$ cat config.mk
export PLATFORM = ihp-sg13g2
export DESIGN_NAME = alu_sequencer
export DESIGN_NICKNAME = d
export VERILOG_FILES = /design/src/rtl/alu_sequencer_pkg.sv /design/src/rtl/alu_sequencer.sv
export SDC_FILE = /design/constraint.sdc
export NUM_CORES = 1
export LEC_CHECK = 0
export ABC_AREA = 1
export BUFFER_PORTS_ARGS = -buffer_cell sg13g2_buf_1
export CAP_MARGIN = 10
export CELL_PAD_IN_SITES_DETAIL_PLACEMENT = 1
export CELL_PAD_IN_SITES_GLOBAL_PLACEMENT = 1
export CORE_ASPECT_RATIO = 0.5
export CORE_MARGIN = 22
export CORE_UTILIZATION = 38
export CTS_CLUSTER_SIZE = 4
export DETAILED_ROUTE_END_ITERATION = 8
export HOLD_SLACK_MARGIN = 0.03
export PLACE_DENSITY_LB_ADDON = 0.1
export SLEW_MARGIN = 30
export SYNTH_ARGS = -nofsm -noshare
export SYNTH_HDL_FRONTEND = slang
export SYNTH_SLANG_ARGS = --single-unit
$ cat constraint.sdc
create_clock -name clk -period 1.55 [get_ports clk]
set_input_delay 0.2325 -clock clk [delete_from_list [all_inputs] [get_ports clk]]
set_output_delay 0.2325 -clock clk [all_outputs]
set_load 0.02 [all_outputs]
$ cat src/rtl/alu_sequencer_pkg.sv
// Shared ALU encodings: opcodes, flag bit positions, sequencer states.
// Latency: none (definitions only); backpressure: n/a.
package alu_sequencer_pkg;

    localparam logic [3:0] OP_ADD  = 4'd0;
    localparam logic [3:0] OP_ADC  = 4'd1;
    localparam logic [3:0] OP_SUB  = 4'd2;
    localparam logic [3:0] OP_SBC  = 4'd3;
    localparam logic [3:0] OP_CP   = 4'd4;
    localparam logic [3:0] OP_AND  = 4'd5;
    localparam logic [3:0] OP_OR   = 4'd6;
    localparam logic [3:0] OP_XOR  = 4'd7;
    localparam logic [3:0] OP_BSL  = 4'd8;
    localparam logic [3:0] OP_BSR  = 4'd9;
    localparam logic [3:0] OP_SWAP = 4'd10;

    // First opcode value that the ALU does not implement.
    localparam logic [3:0] ILLEGAL_OP = 4'd11;

    localparam int FLAG_Z = 7;
    localparam int FLAG_N = 6;
    localparam int FLAG_H = 5;
    localparam int FLAG_C = 4;

    typedef enum logic [1:0] {
        ST_IDLE    = 2'd0,
        ST_EXEC_LO = 2'd1,
        ST_EXEC_HI = 2'd2,
        ST_WB      = 2'd3
    } state_e;

    function automatic logic is_arith(input logic [3:0] op);
        return op <= OP_SBC;
    endfunction

    // High byte of a wide add/sub must absorb the low byte's carry/borrow.
    function automatic logic [3:0] hi_pass_op(input logic [3:0] op);
        logic [3:0] res;
        case (op)
            OP_ADD:  res = OP_ADC;
            OP_SUB:  res = OP_SBC;
            default: res = op;
        endcase
        return res;
    endfunction

endpackage

$ cat src/rtl/alu_sequencer.sv
// Sequences the shared ALU over one (narrow) or two (wide) byte passes, owns F.
// Latency: writeback 2 cycles (narrow) / 3 cycles (wide) after accept; req_ready only in IDLE.
module alu_sequencer
    import alu_sequencer_pkg::*;
#(
    parameter int TAG_W = 3
) (
    input  logic              clk,
    input  logic              rst_n,
    input  logic              req_valid,
    output logic              req_ready,
    input  logic [3:0]        req_op,
    input  logic              req_wide,
    input  logic [15:0]       req_a,
    input  logic [15:0]       req_b,
    input  logic [TAG_W-1:0]  req_dst,
    output logic [15:0]       alu_a,
    output logic [15:0]       alu_b,
    output logic [3:0]        alu_op,
    output logic              alu_carry_in,
    input  logic [15:0]       alu_res,
    input  logic [7:0]        alu_flags,
    output logic              wb_valid,
    output logic              wb_we,
    output logic [15:0]       wb_data,
    output logic [TAG_W-1:0]  wb_dst,
    input  logic              f_load,
    input  logic [7:0]        f_load_data,
    output logic [7:0]        flags_q
);

    state_e             state_q, state_d;
    logic [3:0]         op_q, op_d;
    logic               wide_q, wide_d;
    logic [15:0]        a_q, a_d;
    logic [15:0]        b_q, b_d;
    logic [TAG_W-1:0]   dst_q, dst_d;
    logic [7:0]         lo_q, lo_d;
    logic [7:0]         tmp_f_q, tmp_f_d;
    logic [7:0]         flags_d;

    logic               req_ready_q, req_ready_d;
    logic [15:0]        alu_a_q, alu_a_d;
    logic [15:0]        alu_b_q, alu_b_d;
    logic [3:0]         alu_op_q, alu_op_d;
    logic               alu_carry_in_q, alu_carry_in_d;
    logic               wb_valid_q, wb_valid_d;
    logic               wb_we_q, wb_we_d;
    logic [15:0]        wb_data_q, wb_data_d;
    logic [TAG_W-1:0]   wb_dst_q, wb_dst_d;

    logic               legal_op;
    logic               unused_alu_bits;

    assign legal_op        = op_q < ILLEGAL_OP;
    assign unused_alu_bits = ^{alu_res[15:8], alu_flags[3:0]};

    always_comb begin
        state_d        = state_q;
        op_d           = op_q;
        wide_d         = wide_q;
        a_d            = a_q;
        b_d            = b_q;
        dst_d          = dst_q;
        lo_d           = lo_q;
        tmp_f_d        = tmp_f_q;
        alu_a_d        = 16'h0000;
        alu_b_d        = 16'h0000;
        alu_op_d       = 4'd0;
        alu_carry_in_d = 1'b0;
        wb_valid_d     = 1'b0;
        wb_we_d        = 1'b0;
        wb_data_d      = wb_data_q;
        wb_dst_d       = wb_dst_q;
        flags_d        = f_load ? {f_load_data[7:4], 4'h0} : flags_q;

        case (state_q)
            ST_IDLE: begin
                if (req_valid) begin
                    state_d  = ST_EXEC_LO;
                    op_d     = req_op;
                    wide_d   = req_wide;
                    a_d      = req_a;
                    b_d      = req_b;
                    dst_d    = req_dst;
                    alu_a_d  = {8'h00, req_a[7:0]};
                    alu_b_d  = {8'h00, req_b[7:0]};
                    alu_op_d = req_op;
                    // flags_d so a simultaneous POP AF feeds the carry the EXEC_LO cycle sees.
                    alu_carry_in_d = (req_op == OP_ADC || req_op == OP_SBC) ? flags_d[FLAG_C] : 1'b0;
                end
            end
            ST_EXEC_LO: begin
                lo_d    = alu_res[7:0];
                tmp_f_d = alu_flags;
                if (wide_q) begin
                    state_d        = ST_EXEC_HI;
                    alu_a_d        = {8'h00, a_q[15:8]};
                    alu_b_d        = {8'h00, b_q[15:8]};
                    alu_op_d       = hi_pass_op(op_q);
                    alu_carry_in_d = is_arith(op_q) ? alu_flags[FLAG_C] : 1'b0;
                end else begin
                    state_d    = ST_WB;
                    wb_valid_d = 1'b1;
                    wb_we_d    = legal_op && (op_q != OP_CP);
                    wb_data_d  = legal_op ? {8'h00, alu_res[7:0]} : 16'h0000;
                    wb_dst_d   = dst_q;
                end
            end
            ST_EXEC_HI: begin
                tmp_f_d    = alu_flags;
                state_d    = ST_WB;
                wb_valid_d = 1'b1;
                wb_we_d    = legal_op && (op_q != OP_CP);
                wb_data_d  = legal_op ? {alu_res[7:0], lo_q} : 16'h0000;
                wb_dst_d   = dst_q;
            end
            ST_WB: begin
                state_d = ST_IDLE;
                // Z of a wide op reflects only the high byte, so it is left as it was.
                if (legal_op) begin
                    flags_d = wide_q ? {flags_q[FLAG_Z], tmp_f_q[6:4], 4'h0}
                                     : {tmp_f_q[7:4], 4'h0};
                end
            end
            default: state_d = ST_IDLE;
        endcase

        req_ready_d = (state_d == ST_IDLE);
    end

    always_ff @(posedge clk or negedge rst_n) begin
        if (!rst_n) begin
            state_q        <= ST_IDLE;
            op_q           <= 4'd0;
            wide_q         <= 1'b0;
            a_q            <= 16'h0000;
            b_q            <= 16'h0000;
            dst_q          <= '0;
            lo_q           <= 8'h00;
            tmp_f_q        <= 8'h00;
            flags_q        <= 8'h00;
            req_ready_q    <= 1'b1;
            alu_a_q        <= 16'h0000;
            alu_b_q        <= 16'h0000;
            alu_op_q       <= 4'd0;
            alu_carry_in_q <= 1'b0;
            wb_valid_q     <= 1'b0;
            wb_we_q        <= 1'b0;
            wb_data_q      <= 16'h0000;
            wb_dst_q       <= '0;
        end else begin
            state_q        <= state_d;
            op_q           <= op_d;
            wide_q         <= wide_d;
            a_q            <= a_d;
            b_q            <= b_d;
            dst_q          <= dst_d;
            lo_q           <= lo_d;
            tmp_f_q        <= tmp_f_d;
            flags_q        <= flags_d;
            req_ready_q    <= req_ready_d;
            alu_a_q        <= alu_a_d;
            alu_b_q        <= alu_b_d;
            alu_op_q       <= alu_op_d;
            alu_carry_in_q <= alu_carry_in_d;
            wb_valid_q     <= wb_valid_d;
            wb_we_q        <= wb_we_d;
            wb_data_q      <= wb_data_d;
            wb_dst_q       <= wb_dst_d;
        end
    end

    assign req_ready    = req_ready_q;
    assign alu_a        = alu_a_q;
    assign alu_b        = alu_b_q;
    assign alu_op       = alu_op_q;
    assign alu_carry_in = alu_carry_in_q;
    assign wb_valid     = wb_valid_q;
    assign wb_we        = wb_we_q;
    assign wb_data      = wb_data_q;
    assign wb_dst       = wb_dst_q;

endmodule

==> flow_summary.toml, run 1 <==
[run_status]
outcome = "finished with violations"
violations = "max-fanout violations"

[power]
switchingPower_mw = 2.308
irDropWorstVdd_mv = 13.27
p_comb_frac = 0.231
p_seq_frac = 0.521
p_leak_nw = 538.0
sw_frac_of_total = 0.2523
power_density_nw_per_um2 = 1079
power_frac_clock = 0.248
power.internal_mw = 6.840

[cts]
cts_sinks = 89
htreeDepth = 4
clk_latency_ns = 0.29
cts_resized = 0
cts_setup_buffers = 0
numCtsBuffers = 17
cts_tree = "done"
clock_path_buffers = 2
hold_buffers = 0
clock-root-buffer = "buf_8"
clk_pin_slew_ns = 0.03

[floorplanning]
die_area_um2 = 32060
die-width_um = 232.2
io_pins = 143
core_um2 = 17030
start_util = 0.3951
num_rows = 24
die_h_um = 138.1
tapCellCount = 0

[logic_synthesis]
synth_cells = 361
synth-seq-area-share = 0.6481
yosys_warnings = 1
synth_ff_type = "dfrbpq_1"
syn_area_per_cell_um2 = 18.64
yosys.cell_count.top_type = "dfrbpq_1"
netlist_top_cells_area = "dfrbpq_1 65%, o21ai_1 7.7%, mux2_1 7.0%, nand2_1 6.6%, inv_1 4.4%"
synth_area_um2 = 6728
synth.distinct_cells = 20
ys_ff_latch = 89
synth_top_area_cell = "dfrbpq_1"
netlist_top_cells_count = "89 x dfrbpq_1, 61 x nand2_1, 57 x o21ai_1, 55 x inv_1, 26 x mux2_1"
synth_top_area_frac = 0.6481

[sta]
layout_min_cycle_time_ns = 1.156
finClkSkew_ns = 0.003113
rsz0062_at_grt = "false"
post-route-period-util = 0.7459
drv_fanout = 1
relSlewSlack = 0.9044
clock.fmax_mhz = 864.9
finalHoldViolations = 0
worstMarginPinSlew_ns = 0.2396
fin_setup_tns_ns = 0
setup-violations-final = 0
drv_slew = 0

[worst_hold_path]
hp-class = "input pin to flip-flop"

[detailed_routing]
dr.first_iter.drc_count = 139
vias = 2751
antenna_left = 0
wl_per_cell_um = 28.31
firstDrtPassIters = 4
avgViaCountPerCell = 5.301
drc = 0
wirelength_um = 14690

[cells_and_area]
nFillCells = 1138
antennaDiodeCount = 0
areaGrowthSynthToFinish_pct = 26.08
stdcell_area_um2 = 8482
nNetsFinal = 590
drive_above_1_share = 0.05973

[place]
place_area_um2 = 7695
place_congestion = 0.5530
port_buffers = 110
dp_hpwl_um = 11850

[setup_path]
slowest_delay_ns = 0.22
cp_top_family = "simple AND/OR/NAND/NOR gates"
cp.arrival_ns = 1.31
critPathCaptureType = "flip-flop"
worstSetupPathType = "flip-flop to flip-flop"
crit_required_ns = 1.70
critPathMostFrequentCell = "nor2_2"
worst-path-buf-inv = 3
start_kind = "flip-flop"
crit_chain = "inv_2 -> nor2_2 -> inv_1 -> nor2_2 -> buf_1 -> nand2_1 -> o21ai_1"
worst_path_max_delay_cell = "buf_1"
worstPathMaxFanout = 8

[run]
drv_cap = 0

[grt]
antenna_found_initial = 0
grt_usage = 0.06237
grt_pass1_wl_um = 22420
grt_max_degree = 17
first_global_vias = 3061
grt_overflow = 0
==> layout make-up <==
class / instances / area [µm²] / area share
Clock inverter: 7 / 38.10 / 0.004492
Multi-Input combinational cell: 187 / 1833 / 0.2160
Clock buffer: 17 / 749.3 / 0.08834
Sequential cell: 89 / 4360 / 0.5140
Timing Repair Buffer: 145 / 1065 / 0.1256
Inverter: 58 / 321.1 / 0.03786
Tie cell: 16 / 116.1 / 0.01369
==> registers in the layout (all words and copies together), names as in the netlist <==
register,count
lo_q,8
flags_q,8
a_q,8
dst_q,3
wb_valid,1
tmp_f_q,4
op_q,4
wb_we,1
alu_carry_in,1
wide_q,1
wb_dst,3
alu_b,8
alu_a,8
b_q,8
alu_op,4
state_q,2
wb_data,16
req_ready,1
==> layer usage <==
metal | global-route usage | wire length, µm | part of all wire
Metal5 | 0 | 0 | 0
Metal4 | 0 | 55 | 0.0037
Metal3 | 0.08948 | 5828 | 0.40
Metal2 | 0.1695 | 8810 | 0.60
==> power by group through the flow <==
| stage | combinational, mW | sequential, mW | clock, mW |
|---|---|---|---|
| final | 2.11 | 4.76 | 2.27 |
| after global routing | 2.36 | 4.84 | 2.40 |
| after CTS | 2.16 | 4.78 | 2.32 |
| after detailed placement | 2.15 | 4.80 | 0 |
| after global placement | 2.08 | 4.78 | 0 |
| after floorplan | 1.16 | 5.02 | 0 |
==> metrics by stage <==
stage | util | cells | worst slack [ns] | power, mW | hold WS (ns)
3_5_place_dp | 0.4519 | 495 | 0.3827 | 6.949 | 0.2684
2_1_floorplan | - | 376 | 0.6394 | 6.178 | 0.2680
3_3_place_gp | 0.4519 | 495 | 0.4138 | 6.856 | 0.2656
4_1_cts | 0.4982 | 519 | 0.3799 | 9.267 | 0.08917
5_1_grt | 0.4982 | 519 | 0.2913 | 9.607 | 0.09422
6_report | 0.4982 | 519 | 0.3938 | 9.149 | 0.1063
==> worst reg2reg max path, stage delays in order (launching register included) <==
cell	delay [ns]
dfrbpq_1	0.19
inv_2	0.05
nor2_2	0.16
inv_1	0.08
nor2_2	0.18
buf_1	0.22
nand2_1	0.09
o21ai_1	0.06
==> cell families after synthesis <==
kind of cell | Yosys count | share of synthesized area
AOI/OAI and AO/OA | 64 | 0.08765
buffers and inverters | 84 | 0.07848
DFF | 89 | 0.6481
muxes | 26 | 0.07012
other | 1 | 0.001079
and+or+nand+nor | 97 | 0.1146
==> worst paths after layout <==
path,startpoint,end,slack [ns],cells after the start
setup reg to reg,state_q[0]$_DFF_PN0_,alu_a[7]$_DFF_PN0_,0.39,7
hold reg to reg,flags_q[3]$_DFF_PN0_,flags_q[3]$_DFF_PN0_,0.27,1
min in group asynchronous,rst_n,a_q[10]$_DFFE_PN0P_,0.29,1
hold / removal,req_a[0],alu_a[0]$_DFF_PN0_,0.11,3
setup / recovery,state_q[0]$_DFF_PN0_,alu_a[7]$_DFF_PN0_,0.39,7
max in group asynchronous,rst_n,lo_q[1]$_DFFE_PN0P_,0.82,3
==> placed cells by master (no fill, tap or decap) <==
cell type and n:
nor2b_1 6, nand2_2 2, nand2_1 61, buf_4 1, tielo 16, nand3_1 15, buf_8 1, nor3_1 2
o21ai_1 57, mux2_1 26, a21o_1 1, buf_16 16, a21oi_2 1, buf_1 141, nand2b_1 2, nor2_2 4
inv_2 3, a21oi_1 5, inv_1 62, buf_2 3, dfrbpq_1 89, nor2_1 5
Power figures use the tool's default switching activity.
==> run 2, diff against run 1 <==
Clock period 1.55 ns to 1.1 ns, I/O delays scaled along.
==> run 2 against run 1 <==
The flow still finishes with violations (max-fanout violations). Clock skew is 0.012 ns higher. Clock power is 40% higher. Via count rose by 2.1%. Hold slack worse by 0.056 ns. Maximum frequency increased by 19%. Power up 42%. First-iteration DRC count rose by 18%. Register-to-register slack worse by 0.27 ns. Worst setup slack got worse by 0.27 ns. Non-clock buffer count grew 22. Sequential share of layout area shrank 2.2 points. Critical path type unchanged. Largest power group unchanged. Highest routed layer unchanged.
==> flow_summary.toml, run 2 (synthesis gave the netlist of run 1 again) <==
[cts]
clock-root-buffer = "buf_8"
clock_path_buffers = 2
cts_tree = "done"
htreeDepth = 4
clk_latency_ns = 0.30
numCtsBuffers = 17
clk_pin_slew_ns = 0.03
cts_sinks = 89

[sta]
relSlewSlack = 0.9033
finClkSkew_ns = 0.01529
setup-violations-final = 0
layout_min_cycle_time_ns = 0.9717
worstMarginPinSlew_ns = 0.2424
setup_ws_ns = 0.1283
clock.fmax_mhz = 1029
fin_setup_tns_ns = 0
drv_fanout = 1
post-route-period-util = 0.8833
finalHoldViolations = 0
drv_slew = 0

[detailed_routing]
firstDrtPassIters = 4
dr.first_iter.drc_count = 164
wl_metal4_um = 92
vias = 2810
wirelength_um = 14730
avgViaCountPerCell = 5.194
antenna_left = 0
wl_metal3_um = 5859
wl_per_cell_um = 27.23
drt-metal2-wl_um = 8780
drc = 0

[setup_path]
worstSetupPathType = "flip-flop to flip-flop"
worst_path_max_delay_cell = "dfrbpq_1"
slowest_delay_ns = 0.19
critPathMostFrequentCell = "inv_2"
rr_startpoint = "state_q[0]$_DFF_PN0_"
startpoint = "state_q[0]$_DFF_PN0_"
crit_chain = "inv_2 -> nand2_2 -> inv_2 -> a21oi_2 -> buf_1 -> mux2_1"
start_kind = "flip-flop"
critPathCaptureType = "flip-flop"
cp.arrival_ns = 1.14
worstPathMaxFanout = 8
crit_required_ns = 1.27

[grt]
grt_usage = 0.06166
grt_max_degree = 17
grt_overflow = 0
grt_pass1_wl_um = 22310
first_global_vias = 3110
antenna_found_initial = 0

[cells_and_area]
nNetsFinal = 612
final_common_cell = "buf_1"
mostFrequentLayoutCells = "137 x buf_1, 89 x dfrbpq_1, 62 x inv_1, 61 x nand2_1, 57 x o21ai_1"
areaGrowthSynthToFinish_pct = 31.66
instances_no_fill = 541
largest_reg_flops = 16
drive_above_1_share = 0.07209
antennaDiodeCount = 0

[floorplanning]
start_util = 0.3951
num_rows = 24
core_um2 = 17030
die_h_um = 138.1
io_pins = 143
die_area_um2 = 32060
tapCellCount = 0
die-width_um = 232.2

[place]
pre_cts_ws_ns = 0.07905
port_buffers = 110
place_congestion = 0.5497
dp.cells = 496
dp_hpwl_um = 11910

[power]
irDropWorstVdd_mv = 17.65
p_leak_nw = 522.0
power_density_nw_per_um2 = 1465

[run]
drv_cap = 0

[run_status]
violations = "max-fanout violations"
outcome = "finished with violations"

[worst_hold_path]
min_from = "req_op[1]"
hp-class = "input pin to flip-flop"
[run 2: changes by cell type in the layout (fill, tap and decap cells not counted), sizes merged]
| cell | delta |
|---|---|
| buf | +3 |
| dlygate4sd3 | +19 |
[run 2: final timing paths]
path,to,slack [ns],depth (start not counted)
min in group asynchronous,lo_q[6]$_DFFE_PN0P_,0.20,2
worst min-delay path,op_q[1]$_DFFE_PN0P_,0.05,3
max in group asynchronous,b_q[15]$_DFFE_PN0P_,0.54,3
worst min register to register,flags_q[3]$_DFF_PN0_,0.27,1
worst max-delay path,wb_dst[2]$_DFFE_PN0P_,0.13,6
worst max register to register,wb_dst[2]$_DFFE_PN0P_,0.13,6
[run 2: metrics by stage]
step | hold WS, ns | util | power (mW) | cell area, µm²
detailed placement | 0.2682 | 0.4543 | 9.829 | 7735
global route | 0.03013 | 0.5202 | 13.65 | 8858
CTS | 0.03115 | 0.5034 | 13.06 | 8571
global placement | 0.2661 | 0.4543 | 9.699 | 7735
finish | 0.04993 | 0.5202 | 12.98 | 8858
floorplan | 0.2620 | - | 8.706 | 6837
[run 2: power by group]
group	total (mW)	internal [mW]	switching (mW)
clock network	3.18	2.19	0.988
registers	6.72	6.35	0.373
logic	3.07	1.19	1.88
[run 2: timing repair]
item	in CTS	in global routing
setup buffers	0	2
hold buffers	3	16
endpoints found under the setup margin	0	15
hold endpoints to repair	3	16
resized for setup	0	2
[run 2: worst max-delay path, delay by kind of cell (launching register included)]
| kind | cells | cell delay (ns) |
|---|---|---|
| AO/OA/AOI/OAI | 1 | 0.10 |
| AND/OR/NAND/NOR | 1 | 0.09 |
| multiplexers | 1 | 0.19 |
| buffers and inverters | 3 | 0.28 |
| flip-flops | 1 | 0.19 |
[run 2: final cells by class]
class	count	area [µm²]
fill	1112	8168
sequential	89	4360
multi-input combinational	187	1838
timing repair buffer	167	1435
clock buffer	17	749.3
inverter	58	321.1
tie	16	116.1
clock inverter	7	38.10
[run 2: per-layer routing]
layer	part of all wire	GRT usage
Metal5	0	0
Metal4	0.0062	0
Metal3	0.40	0.09360
Metal2	0.60	0.1609
==> run 3, diff against run 2 <==
Settings changed: MAX_ROUTING_LAYER set to Metal4.
Clock period 1.1 ns to 1.15 ns, I/O delays scaled along.
==> run 3 against run 2 <==
The flow still finishes with violations (max-fanout violations). Clock skew down 0.011 ns. Clock-buffer cell count is the same. Hold slack gained 0.0020 ns. Utilization fell by 1.4 points. Critical path depth grew 1. Worst setup slack improved by 0.0017 ns. Register-to-register slack barely moved. Final area is 2.7% lower. Wire length is 0.97% lower. Power decreased by 4.3%. First-iteration DRC count is 7.9% lower. Largest power group unchanged.
==> flow_summary.toml, run 3 (synthesis gave the netlist of run 1 again) <==
[floorplanning]
tapCellCount = 0
die_area_um2 = 32060
core_um2 = 17030
die_h_um = 138.1
io_pins = 143
num_rows = 24
die-width_um = 232.2
start_util = 0.3951

[power]
power_frac_clock = 0.246
sw_frac_of_total = 0.2502
switchingPower_mw = 3.107
p_comb_frac = 0.237
p_leak_nw = 536.8
p_seq_frac = 0.517
power_density_nw_per_um2 = 1440
power.internal_mw = 9.311
irDropWorstVdd_mv = 21.10

[cells_and_area]
instances_no_fill = 522
mostFrequentLayoutCells = "134 x buf_1, 89 x dfrbpq_1, 62 x inv_1, 61 x nand2_1, 57 x o21ai_1"
fin_util = 0.5064
final_common_cell = "buf_1"
stdcell_area_um2 = 8622
drive_above_1_share = 0.08046
areaGrowthSynthToFinish_pct = 28.16
nFillCells = 1119
antennaDiodeCount = 0
nNetsFinal = 593
largest_reg_flops = 16

[sta]
setup-violations-final = 0
finalHoldViolations = 0
worstMarginPinSlew_ns = 0.2755
rsz0062_at_grt = "false"
relSlewSlack = 0.8901
post-route-period-util = 0.8869
finClkSkew_ns = 0.004670
drv_fanout = 1
clock.fmax_mhz = 980.4
layout_min_cycle_time_ns = 1.020
drv_slew = 0
fin_setup_tns_ns = 0

[detailed_routing]
dr.first_iter.drc_count = 151
wl_metal3_um = 5889
wl_per_cell_um = 27.95
drc = 0
antenna_left = 0
firstDrtPassIters = 4
wirelength_um = 14590
wl_metal4_um = 51
vias = 2739
avgViaCountPerCell = 5.247
drt-metal2-wl_um = 8649

[setup_path]
crit_chain = "inv_2 -> nor2_2 -> buf_2 -> buf_1 -> buf_1 -> nand2_1 -> o21ai_1"
worst_path_max_delay_cell = "dfrbpq_1"
worstSetupPathType = "flip-flop to flip-flop"
cp.arrival_ns = 1.18
start_kind = "flip-flop"
critPathMostFrequentCell = "buf_1"
worstReg2RegEnd = "lo_q[2]$_DFFE_PN0P_"
reg2reg_setup_slack_ns = 0.13
crit_required_ns = 1.31
rr_worst_depth = 7
slowest_delay_ns = 0.19
worstPathMaxFanout = 8
critPathCaptureType = "flip-flop"
rr_startpoint = "state_q[0]$_DFF_PN0_"
cp_top_family = "buffers and inverters"
worst-path-buf-inv = 4

[grt]
antenna_found_initial = 0
grt_use_metal3 = 0.09339
first_global_vias = 3103
use_metal2 = 0.1599
grt_usage = 0.08525
grt_pass1_wl_um = 21980
grt_max_degree = 17
metal4_usage = 0
grt_overflow = 0
busiest_layer = "Metal2"

[worst_hold_path]
worstHoldEndpoint = "alu_a[4]$_DFF_PN0_"
hp-class = "input pin to flip-flop"
min_from = "req_a[4]"
whs_path_depth = 3

[place]
place_congestion = 0.6938
dp.cells = 497
port_buffers = 110
dp_hpwl_um = 11920
place_area_um2 = 7804

[cts]
clk_pin_slew_ns = 0.03
cts_sinks = 89
clk_latency_ns = 0.30
cts_tree = "done"
htreeDepth = 4
numCtsBuffers = 17
clock_path_buffers = 2
clock-root-buffer = "buf_8"

[run_status]
violations = "max-fanout violations"
outcome = "finished with violations"

[run]
drv_cap = 0
## run 3: per-stage QoR
| stage | hold WS (ns) | setup slack (ns) | total power [mW] |
|---|---|---|---|
| 2_1_floorplan | 0.2680 | 0.2394 | 8.327 |
| 3_3_place_gp | 0.2655 | 0.1388 | 9.282 |
| 3_5_place_dp | 0.2658 | 0.08119 | 9.411 |
| 4_1_cts | 0.03939 | 0.07820 | 12.51 |
| 5_1_grt | 0.04173 | 0.02624 | 13.04 |
| 6_report | 0.05197 | 0.1300 | 12.42 |
## run 3: what timing repair did
| action | CTS | global route |
|---|---|---|
| setup endpoints to repair | 0 | 5 |
| hold buffers | 0 | 0 |
| setup buffers | 0 | 1 |
| resized for setup | 0 | 2 |
## run 3: worst max path at each step
stage               slack (ns)                  from                      end  cells past startpoint
floorplan                 0.24  state_q[0]$_DFF_PN0_  wb_data[10]$_DFFE_PN0P_                      7
global placement          0.14  state_q[0]$_DFF_PN0_      lo_q[6]$_DFFE_PN0P_                      7
detailed placement        0.08  state_q[0]$_DFF_PN0_      lo_q[2]$_DFFE_PN0P_                      7
CTS                       0.08  state_q[1]$_DFF_PN0_      lo_q[2]$_DFFE_PN0P_                      6
global route              0.03  state_q[1]$_DFF_PN0_      lo_q[2]$_DFFE_PN0P_                      6
finish                    0.13  state_q[0]$_DFF_PN0_      lo_q[2]$_DFFE_PN0P_                      7
## run 3: routing by layer
metal,up-vias,part of all wire
Metal5,-,0
Metal2,1220,0.59
Metal4,0,0.0035
Metal3,12,0.40
Metal1,1507,-
## run 3: area by class of cell
cell class                      instances  area (µm²)  share of cell area
Tie cell                               16       116.1             0.01347
Clock inverter                          7       38.10            0.004419
Timing Repair Buffer                  148        1199              0.1391
Clock buffer                           17       749.3             0.08691
Multi-Input combinational cell        187        1838              0.2132
Inverter                               58       321.1             0.03725
Sequential cell                        89        4360              0.5057
## run 3: worst register-to-register path, delay by kind of cell (launching register included)
family,cells,stage delay (ns)
buf+inv,4,0.47
simple gates,2,0.18
flops,1,0.19
compound gates,1,0.06
## run 3: power groups by stage
stage / clock (mW) / sequential, mW / combinational (mW)
3_3_place_gp: 0 / 6.44 / 2.84
2_1_floorplan: 0 / 6.76 / 1.57
5_1_grt: 3.21 / 6.51 / 3.32
6_report: 3.05 / 6.42 / 2.94
3_5_place_dp: 0 / 6.48 / 2.93
4_1_cts: 3.11 / 6.45 / 2.96
